File: src/rtl/vga_timing_gen.sv
// vga_timing_gen: 640x480@60Hz VGA timing from the 50 MHz system clock.
//
// A clock-enable divider produces one pixel advance every CLK_DIV system
// clocks; there is no second clock domain. Every output is a flop, so the
// pins never see a combinational path from the counters.
//
// Optional feature macro: VGA_LOOKAHEAD_EN adds next_x / next_y /
// next_visible, the position (and its visible flag) that the next pix_en
// will present.
//
// Ports:
//   clk          in   system clock
//   rst_n        in   asynchronous active-low reset
//   ena          in   run enable; low freezes all state, strobes drop to 0
//   pix_en       out  one-clk pulse on each pixel advance
//   hsync        out  horizontal sync, active level HSYNC_POL
//   vsync        out  vertical sync, active level VSYNC_POL
//   visible      out  position inside the active area
//   x_coord      out  horizontal position 0..H_TOTAL-1
//   y_coord      out  vertical position 0..V_TOTAL-1
//   line_start   out  one-clk pulse when x_coord becomes 0
//   frame_start  out  one-clk pulse when the position becomes (0,0)
//   frame_count  out  frames started since reset, wraps at 8 bits
//   next_x/next_y/next_visible (VGA_LOOKAHEAD_EN only) look-ahead position
module vga_timing_gen #(
    parameter int CLK_DIV   = 2,
    parameter int H_ACTIVE  = 640,
    parameter int H_FP      = 16,
    parameter int H_SYNC    = 96,
    parameter int H_BP      = 48,
    parameter int V_ACTIVE  = 480,
    parameter int V_FP      = 10,
    parameter int V_SYNC    = 2,
    parameter int V_BP      = 33,
    parameter bit HSYNC_POL = 1'b0,
    parameter bit VSYNC_POL = 1'b0
) (
    input  logic       clk,
    input  logic       rst_n,
    input  logic       ena,
    output logic       pix_en,
    output logic       hsync,
    output logic       vsync,
    output logic       visible,
    output logic [9:0] x_coord,
    output logic [9:0] y_coord,
    output logic       line_start,
    output logic       frame_start,
    output logic [7:0] frame_count
`ifdef VGA_LOOKAHEAD_EN
    ,
    output logic [9:0] next_x,
    output logic [9:0] next_y,
    output logic       next_visible
`endif
);

    localparam int H_TOTAL = H_ACTIVE + H_FP + H_SYNC + H_BP;
    localparam int V_TOTAL = V_ACTIVE + V_FP + V_SYNC + V_BP;
    localparam int DIV_W   = (CLK_DIV > 1) ? $clog2(CLK_DIV) : 1;

    localparam logic [DIV_W-1:0] DIV_LAST = DIV_W'(CLK_DIV - 1);
    localparam logic [9:0]       H_LAST   = 10'(H_TOTAL - 1);
    localparam logic [9:0]       V_LAST   = 10'(V_TOTAL - 1);
    // 11-bit bounds so an end value of exactly 1024 still compares correctly.
    localparam logic [10:0] H_ACT  = 11'(H_ACTIVE);
    localparam logic [10:0] V_ACT  = 11'(V_ACTIVE);
    localparam logic [10:0] HS_BEG = 11'(H_ACTIVE + H_FP);
    localparam logic [10:0] HS_END = 11'(H_ACTIVE + H_FP + H_SYNC);
    localparam logic [10:0] VS_BEG = 11'(V_ACTIVE + V_FP);
    localparam logic [10:0] VS_END = 11'(V_ACTIVE + V_FP + V_SYNC);

    // Counters are 10 bits wide; larger timings cannot be represented.
    if (H_TOTAL > 1024 || V_TOTAL > 1024) begin : g_bad_total
        $error("vga_timing_gen: H_TOTAL and V_TOTAL must be <= 1024");
    end
    if (CLK_DIV < 1) begin : g_bad_div
        $error("vga_timing_gen: CLK_DIV must be >= 1");
    end

    typedef struct packed {
        logic [9:0] h;
        logic [9:0] v;
    } pos_t;

    // Raster-order successor of (h,v), wrapping at the end of line and frame.
    function automatic pos_t step_pos(input pos_t p);
        pos_t n;
        n = p;
        if (p.h == H_LAST) begin
            n.h = '0;
            n.v = (p.v == V_LAST) ? '0 : p.v + 10'd1;
        end else begin
            n.h = p.h + 10'd1;
        end
        return n;
    endfunction

    function automatic logic is_visible(input pos_t p);
        return ({1'b0, p.h} < H_ACT) && ({1'b0, p.v} < V_ACT);
    endfunction

    logic [DIV_W-1:0] div_q, div_d;
    pos_t             pos_q, pos_d;
    logic             pix_en_q, pix_en_d;
    logic             visible_q, visible_d;
    logic             hsync_q, hsync_d;
    logic             vsync_q, vsync_d;
    logic             line_start_q, line_start_d;
    logic             frame_start_q, frame_start_d;
    logic [7:0]       frame_count_q, frame_count_d;
    logic             adv;

    always_comb begin
        adv           = ena && (div_q == DIV_LAST);
        div_d         = div_q;
        pos_d         = pos_q;
        pix_en_d      = adv;
        visible_d     = visible_q;
        hsync_d       = hsync_q;
        vsync_d       = vsync_q;
        line_start_d  = 1'b0;
        frame_start_d = 1'b0;
        frame_count_d = frame_count_q;

        if (ena) begin
            div_d = adv ? '0 : div_q + 1'b1;
        end

        // Outputs are decoded from the new position so they line up with it.
        if (adv) begin
            pos_d     = step_pos(pos_q);
            visible_d = is_visible(pos_d);
            hsync_d   = ({1'b0, pos_d.h} >= HS_BEG && {1'b0, pos_d.h} < HS_END)
                        ? HSYNC_POL : ~HSYNC_POL;
            // v only moves when h wraps, so vsync changes at the h=0 boundary.
            vsync_d   = ({1'b0, pos_d.v} >= VS_BEG && {1'b0, pos_d.v} < VS_END)
                        ? VSYNC_POL : ~VSYNC_POL;
            line_start_d  = (pos_d.h == '0);
            frame_start_d = (pos_d.h == '0) && (pos_d.v == '0);
            if (frame_start_d) begin
                frame_count_d = frame_count_q + 8'd1;
            end
        end
    end

    always_ff @(posedge clk or negedge rst_n) begin
        if (!rst_n) begin
            div_q         <= '0;
            pos_q         <= '{h: H_LAST, v: V_LAST};
            pix_en_q      <= 1'b0;
            visible_q     <= 1'b0;
            hsync_q       <= ~HSYNC_POL;
            vsync_q       <= ~VSYNC_POL;
            line_start_q  <= 1'b0;
            frame_start_q <= 1'b0;
            frame_count_q <= '0;
        end else begin
            div_q         <= div_d;
            pos_q         <= pos_d;
            pix_en_q      <= pix_en_d;
            visible_q     <= visible_d;
            hsync_q       <= hsync_d;
            vsync_q       <= vsync_d;
            line_start_q  <= line_start_d;
            frame_start_q <= frame_start_d;
            frame_count_q <= frame_count_d;
        end
    end

    assign pix_en      = pix_en_q;
    assign hsync       = hsync_q;
    assign vsync       = vsync_q;
    assign visible     = visible_q;
    assign x_coord     = pos_q.h;
    assign y_coord     = pos_q.v;
    assign line_start  = line_start_q;
    assign frame_start = frame_start_q;
    assign frame_count = frame_count_q;

`ifdef VGA_LOOKAHEAD_EN
    // Always one step ahead of pos_q; the reset value is the successor of
    // the reset position, i.e. (0,0).
    pos_t nxt_q, nxt_d;
    logic nxt_vis_q, nxt_vis_d;

    always_comb begin
        nxt_d     = nxt_q;
        nxt_vis_d = nxt_vis_q;
        if (adv) begin
            nxt_d     = step_pos(pos_d);
            nxt_vis_d = is_visible(nxt_d);
        end
    end

    always_ff @(posedge clk or negedge rst_n) begin
        if (!rst_n) begin
            nxt_q     <= '{h: 10'd0, v: 10'd0};
            nxt_vis_q <= 1'b1;
        end else begin
            nxt_q     <= nxt_d;
            nxt_vis_q <= nxt_vis_d;
        end
    end

    assign next_x       = nxt_q.h;
    assign next_y       = nxt_q.v;
    assign next_visible = nxt_vis_q;
`endif

endmodule

File: config.mk
export PLATFORM = ihp-sg13g2
export DESIGN_NAME = vga_timing_gen
export DESIGN_NICKNAME = d
export VERILOG_FILES = /design/src/rtl/vga_timing_gen.sv
export SDC_FILE = /design/constraint.sdc
export NUM_CORES = 1
export LEC_CHECK = 0
export BUFFER_PORTS_ARGS = -buffer_cell sg13g2_buf_1
export CAP_MARGIN = 40
export CELL_PAD_IN_SITES_DETAIL_PLACEMENT = 0
export CELL_PAD_IN_SITES_GLOBAL_PLACEMENT = 1
export CORE_MARGIN = 24
export CORE_UTILIZATION = 48
export DETAILED_ROUTE_END_ITERATION = 7
export PLACE_DENSITY_LB_ADDON = 0.1
export SETUP_SLACK_MARGIN = 0.2
export SYNTH_ARGS = -nofsm -noshare
export SYNTH_HDL_FRONTEND = slang
export SYNTH_SLANG_ARGS = --single-unit
export TNS_END_PERCENT = 30
File: constraint.sdc
create_clock -name clk -period 3.15 [get_ports clk]
set_clock_uncertainty 0.2 [all_clocks]
set_input_delay 0.315 -clock clk [delete_from_list [all_inputs] [get_ports clk]]
set_output_delay 0.315 -clock clk [all_outputs]
set_load 0.05 [all_outputs]
==> results of run 1 <==
critical path, cell delays in order, from the launching register on:
cell      delay [ns]
dfrbpq_1        0.22
nor4_2          0.22
nand4_1         0.26
or3_1           0.22
a221oi_1        0.45
nand4_1         0.25
xnor2_1         0.13
flip-flops by register name, summed over array words and instances (netlist names):
signal	count
div_q	1
vsync	1
frame_start	1
line_start	1
pix_en	1
x_coord	10
frame_count	8
hsync	1
y_coord	10
visible	1
area by class of cell:
cell class / count / area [um^2] / share of cell area
Sequential cell: 35 / 1710 / 0.457
Multi-Input combinational cell: 140 / 1480 / 0.395
Clock inverter: 5 / 27.2 / 0.00725
Clock buffer: 9 / 131 / 0.0348
Inverter: 13 / 70.8 / 0.0189
Timing Repair Buffer: 45 / 327 / 0.0870
routing by layer:
layer	part of all wire	vias up
Metal1	-	807
Metal3	0.42	37
Metal4	0.018	5
Metal2	0.56	723
Metal5	0.0012	-
placed cells by master, fill, tap and decap left out, types with 2 or more instances in the layout:
cell and n:
buf_1 45, dfrbpq_1 35, inv_1 18, nand2_1 18, xnor2_1 18, o21ai_1 15, nand4_1 11, nor2_1 10
nand3_1 9, buf_4 9, and2_1 8, a21oi_1 8, nor3_1 7, xor2_1 5, nor4_1 4, a21o_1 4
or3_1 3, and3_1 3, nor2b_1 2, and4_1 2, nand2b_1 2, a221oi_1 2, mux2_1 2
cell families (layout without fill, tap and decap cells):
kind of cell / Yosys count / after routing / share of synthesized area
muxes: 2 / 2 / 0.0109
and+or+nand+nor: 85 / 85 / 0.245
DFF: 35 / 35 / 0.517
buffers and inverters: 18 / 72 / 0.0356
AOI/OAI and AO/OA: 30 / 30 / 0.0903
xor gates and xnor gates: 23 / 23 / 0.101
stage by stage:
| stage | cells | area, um^2 | utilization |
|---|---|---|---|
| after floorplan | 193 | 3310 | - |
| after global placement | 233 | 3590 | 0.545 |
| after detailed placement | 233 | 3590 | 0.545 |
| after CTS | 247 | 3750 | 0.569 |
| after global routing | 247 | 3750 | 0.569 |
| final | 247 | 3750 | 0.569 |
where the power goes:
group          total, uW  internal [uW]  switching, uW
Combinational        365            101            264
Clock                216            109            106
Sequential           767            709           57.6
path summary, 6_finish.rpt:
kind / startpoint / to / slack [ns] / cells after the start
setup reg to reg: x_coord[0]$_DFFE_PN1P_ / frame_count[5]$_DFFE_PN0P_ / 1.10 / 6
hold / removal: ena / div_q$_DFFE_PN0P_ / 0.04 / 2
max in group asynchronous: rst_n / y_coord[6]$_DFFE_PN0P_ / 2.03 / 3
setup / recovery: x_coord[0]$_DFFE_PN1P_ / frame_count[5]$_DFFE_PN0P_ / 1.10 / 6
hold reg to reg: div_q$_DFFE_PN0P_ / div_q$_DFFE_PN0P_ / 0.08 / 1
min in group asynchronous: rst_n / visible$_DFFE_PN0P_ / 0.18 / 1
==> metrics.txt, run 1 <==
outcome finished clean; VDD IR max roughly 3.5 mV; Final min period 2.05 ns; arrival time worst endpoint 1.96 ns; final worst-path cycle share 0.651; Metal2 Use GR 0.153; global-route wire length before repair approximately 11000 um; Metal4 Use GR 0; Startpoint Class flip-flop; Die W approximately 130 um; routed wl Metal4 118 um; WS Path Type flip-flop to flip-flop; Metal2 wire length between 3000 and 4000 um; Core Footprint 6590 um^2; # Taps 0; Die Span Y 131 um; syn_area_per_cell 17.2 um^2; Port Buffer Count 36; Post-CTS Setup Bufs 0; Vias 1572; PwrDens 359 nW/um^2; Metal3 wire len 2730 um; vias in the first global route between 1.5k and 2k; Fillers 384; CP endpoint kind flip-flop; Starting Density 0.503; drt drc 0; synth cell count leaders 35 x dfrbpq_1, 18 x nand2_1, 18 x xnor2_1, 15 x o21ai_1, 13 x inv_1; Overflow after GRT 0; drt first pass iters 4; slew margin rel. 0.794; pins over their fanout limit 0; clock network latency to the later pin of the worst-skew pair 0.22 ns; via-per-instance ratio 6.36; Post-DP HPWL 5100 um; total CTS buffers 9; pre-CTS setup slack 1.12 ns; Syn Inst Count 193; CTS root buffer buf_4; Routed Wire Length 6520 um; synthesized flop and latch total 35; fraction of layout cells with a size suffix above 1 0.0486; worst slew pin tran 0.518 ns; library cells used by synthesis 31; Hold Path Class input pin to flip-flop; ANT nets after route 0; gpl congestion 0.492; Final setup viols 0; most common cell in the netlist dfrbpq_1; Tot Pwr 1350 uW; Final Hold Viols 0; max_cap viols 0; Global Route Metal3 Usage 0.0783; Post-synth top flop dfrbpq_1; CTS sink count 35; CTS tree built; worst setup margin ~1.1 ns; Wirelength per Cell 26.4 um; DR iter-0 viols 130; register area share after synthesis 0.517; GRT Overall Usage 0.0556; Worst-path clk slew ~0.04 ns; Leakage between 0.15 and 0.2 uW; row count 21; RSZ-0062 raised after global routing no; initial antenna violation count 0; CP Data Required Time between 3 and 4 ns; max-slew violation total from the final report 0; CTS Hold Bufs 0; Synth-to-Final Area Change 13.2%; H-tree Lvls 3; Post-CTS Resized 0; Fin Hold WS 0.0441 ns; Peak Freq 487 MHz; Yosys top cell by area dfrbpq_1; Post-Syn Nets 196; Die Area 17200 um^2; most used routing layer Metal2; # nets final 247; Yosys Warn Count 1; Synth area leaders dfrbpq_1 52%, xnor2_1 7.9%, o21ai_1 4.1%; clock buffer depth 2; CP max FO 8; Synth Cell Area 3310 um^2; post-synth top area share 0.517; Setup TNS 0 ns; largest net degree at the start of global routing 9; I/O pin total 37; n_diodes 0
(Power assumes the default switching activity.)
==> run 2: changes to the inputs <==
--- a/config.mk
+++ b/config.mk
@@ -5,12 +5,13 @@
 export SDC_FILE = /design/constraint.sdc
 export NUM_CORES = 1
 export LEC_CHECK = 0
+export ABC_AREA = 1
 export BUFFER_PORTS_ARGS = -buffer_cell sg13g2_buf_1
 export CAP_MARGIN = 40
 export CELL_PAD_IN_SITES_DETAIL_PLACEMENT = 0
 export CELL_PAD_IN_SITES_GLOBAL_PLACEMENT = 1
 export CORE_MARGIN = 24
-export CORE_UTILIZATION = 48
+export CORE_UTILIZATION = 43
 export DETAILED_ROUTE_END_ITERATION = 7
 export PLACE_DENSITY_LB_ADDON = 0.1
 export SETUP_SLACK_MARGIN = 0.2
==> constraint.sdc (replaced) <==
create_clock -name clk -period 1.9 [get_ports clk]
set_clock_uncertainty 0.2 [all_clocks]
set_input_delay 0.19 -clock clk [delete_from_list [all_inputs] [get_ports clk]]
set_output_delay 0.19 -clock clk [all_outputs]
set_load 0.05 [all_outputs]
==> run 2 against run 1 <==
Net effect: cell count rose by 45%; highest routed layer is now Metal4; register-to-register slack got worse by 1.0 ns; combinational power grew to 2.8 times the previous value; largest cell class unchanged; total power up 100%; sequential power rose by 75%; first-iteration DRC count down 33%; maximum frequency increased by 11%; final area rose by 18%.
==> metrics.txt, run 2 <==
outcome finished clean (unchanged); H-tree Lvls 3 (unchanged); I/O pin total 37 (unchanged); clock buffer depth 2 (unchanged); max_cap viols 0 (unchanged); synthesized flop and latch total 35 (unchanged); WS Path Type flip-flop to flip-flop (unchanged); synth cell count leaders 60 x nand2_1, 40 x nor2_1, 35 x dfrbpq_1, 30 x inv_1, 20 x nand3_1 (was 35 x dfrbpq_1, 18 x nand2_1, 18 x xnor2_1, 15 x o21ai_1, 13 x inv_1); max-slew violation total from the final report 0 (unchanged); leading cell types in the layout, fill and taps excluded 74 x buf_1, 57 x nand2_1, 38 x nor2_1 (was 45 x buf_1, 35 x dfrbpq_1, 18 x inv_1, 18 x nand2_1, 18 x xnor2_1); Post-DP HPWL 5730 um (was 5100 um); Wirelength per Cell 20.2 um (was 26.4 um); ANT nets after route 0 (unchanged); row count 23 (was 21); Setup TNS 0 ns (unchanged); R2R depth 14 (was 6); Overflow after GRT 0 (unchanged); worst r2r src x_coord[3]$_DFFE_PN1P_ (was x_coord[0]$_DFFE_PN1P_); VDD IR max 4.66 mV (was 3.49 mV); via-per-instance ratio 5.29 (was 6.36); fraction of layout cells with a size suffix above 1 0.132 (was 0.0486); library cells used by synthesis 20 (was 31); Fillers 503 (was 384); CP max FO 4 (was 8); most common cell after layout, fill and taps aside buf_1 (unchanged); # nets final 355 (was 247); final worst-path cycle share 0.973 (was 0.651); DR iter-0 viols 87 (was 130); Setup crit start x_coord[3]$_DFFE_PN1P_ (was x_coord[0]$_DFFE_PN1P_); Synth area leaders dfrbpq_1 48%, nand2_1 12%, nor2_1 8.1% (was dfrbpq_1 52%, xnor2_1 7.9%, o21ai_1 4.1%); Die Area 19400 um^2 (was 17200 um^2); Yosys top cell by area dfrbpq_1 (unchanged); Final min period 1.85 ns (was 2.05 ns); reg-to-reg endpoint y_coord[7]$_DFFE_PN0P_ (was frame_count[5]$_DFFE_PN0P_); Final Hold Viols 0 (unchanged); CTS tree built (unchanged); worst slew pin tran 0.229 ns (was 0.518 ns); global-route wire length before repair 12100 um (was 10600 um); Metal3 wire len 3320 um (was 2730 um); GRT Overall Usage 0.0550 (was 0.0556); Startpoint Class flip-flop (unchanged); drt drc 0 (unchanged); total CTS buffers 9 (unchanged); # Taps 0 (unchanged); vias in the first global route 1978 (was 1600); Vias 1889 (was 1572); initial antenna violation count 0 (unchanged); largest net degree at the start of global routing 9 (unchanged); Starting Density 0.452 (was 0.503); Die W 139 um (was 131 um); CTS sink count 35 (unchanged); Tot Pwr 2750 uW (was 1350 uW); register area share after synthesis 0.478 (was 0.517); Post-synth top flop dfrbpq_1 (unchanged); most common cell in the netlist nand2_1 (was dfrbpq_1); CP endpoint kind flip-flop (unchanged); post-synth top area share 0.478 (was 0.517); Final Non-Filler Cells 357 (was 247); Peak Freq 541 MHz (was 487 MHz); Post-Syn Nets 264 (was 196); Yosys Warn Count 1 (unchanged); Synth Cell Area 3590 um^2 (was 3310 um^2); r2r setup slk 0.05 ns (was 1.10 ns); syn_area_per_cell 13.7 um^2 (was 17.2 um^2); CP endpoint y_coord[7]$_DFFE_PN0P_ (was frame_count[5]$_DFFE_PN0P_); Core Footprint 7930 um^2 (was 6590 um^2); Die Span Y 139 um (was 131 um); Syn Inst Count 261 (was 193); n_diodes 0 (unchanged); gpl congestion 0.496 (was 0.492); drt first pass iters 4 (unchanged); pins over their fanout limit 0 (unchanged); Hold Path Class input pin to flip-flop (unchanged); placed instance count 334 (was 233); CTS root buffer buf_4 (unchanged); Leakage 0.227 uW (was 0.188 uW); Synth-to-Final Area Change 23.4% (was 13.2%); slew margin rel. 0.909 (was 0.794); Final setup viols 0 (unchanged); Port Buffer Count 36 (unchanged); routed wl Metal4 76 um (was 118 um); Worst-path clk slew 0.04 ns (about the same); RSZ-0062 raised after global routing yes (was no); CP Data Required Time 1.81 ns (was 3.05 ns); clock network latency to the later pin of the worst-skew pair 0.23 ns (was 0.22 ns); Routed Wire Length 7210 um (was 6520 um); arrival time worst endpoint 1.76 ns (was 1.96 ns); Core Util, Final 0.558 (was 0.569); PwrDens 621 nW/um^2 (was 359 nW/um^2); Metal2 wire length 3800 um (was 3660 um)
## run 2: cell types whose count changed after synthesis, moves of 6 or more
cell / change
nand2_1: +42
nor2_1: +30
inv_1: +17
a21oi_1: +11
nand3_1: +11
and2_1: -7
o21ai_1: -7
nand4_1: -6
## run 2: metrics by stage
stage               hold slack (ns)  area (um^2)  worst slack (ns)
floorplan                    0.0557         3610             0.129
global route                 0.0514         4430            -0.112
finish                       0.0520         4430            0.0507
CTS                          0.0494         4410            0.0732
global placement             0.0690         4140            0.0186
detailed placement           0.0740         4140         -0.000915
## run 2: final cells by class
type	count	area, um^2	share of cell area
inverters	30	171	0.0385
repair buffers	84	639	0.144
clock inverters	5	27.2	0.00615
flip-flops and latches	35	1730	0.391
multi-input cells	192	1710	0.387
clock buffers	11	145	0.0328
## run 2: cells by family (layout without fill, tap and decap cells)
| family | Yosys count | after routing | share of synthesized area |
|---|---|---|---|
| AOI/OAI and AO/OA | 27 | 27 | 0.0683 |
| xor gates and xnor gates | 15 | 15 | 0.0607 |
| buffers and inverters | 34 | 130 | 0.0541 |
| DFF | 35 | 35 | 0.478 |
| and+or+nand+nor | 150 | 150 | 0.339 |
## run 2: worst min-delay path by stage
stage | endpoint | slack [ns] | start | cells after the start
CTS | x_coord[4]$_DFFE_PN1P_ | 0.05 | ena | 4
detailed placement | div_q$_DFFE_PN0P_ | 0.07 | div_q$_DFFE_PN0P_ | 1
floorplan | div_q$_DFFE_PN0P_ | 0.06 | div_q$_DFFE_PN0P_ | 1
finish | x_coord[4]$_DFFE_PN1P_ | 0.05 | ena | 4
global placement | div_q$_DFFE_PN0P_ | 0.07 | div_q$_DFFE_PN0P_ | 1
global route | x_coord[4]$_DFFE_PN1P_ | 0.05 | ena | 4
## run 2: routing by layer
metal | GRT usage | up-vias | part of all wire
Metal5 | 0 | - | 0
Metal4 | 0 | 0 | 0.011
Metal3 | 0.0880 | 17 | 0.46
Metal2 | 0.138 | 825 | 0.53
Metal1 | - | 1047 | -
## run 2: power breakdown
| part | switching, uW | internal (uW) |
|---|---|---|
| combinational | 722 | 300 |
| clock | 187 | 193 |
| sequential | 97.4 | 1250 |
## run 2: timing repair
item,4_1_cts,5_1_grt
hold buffers,1,0
setup endpoints to repair,13,15
setup buffers,5,1
resized for setup,9,5
hold endpoints to repair,1,0
pin swaps,3,1
## run 2: critical path, cell delays in order, from the launching register on
cell and delay, ns:
dfrbpq_2 0.19, nor2_2 0.08, buf_2 0.10, nand3_1 0.11
nor2_2 0.09, nand4_1 0.10, buf_2 0.11, nor3_2 0.11
xnor2_1 0.20, buf_1 0.12, buf_1 0.07, buf_1 0.07
buf_1 0.07, buf_1 0.06, a21oi_1 0.05
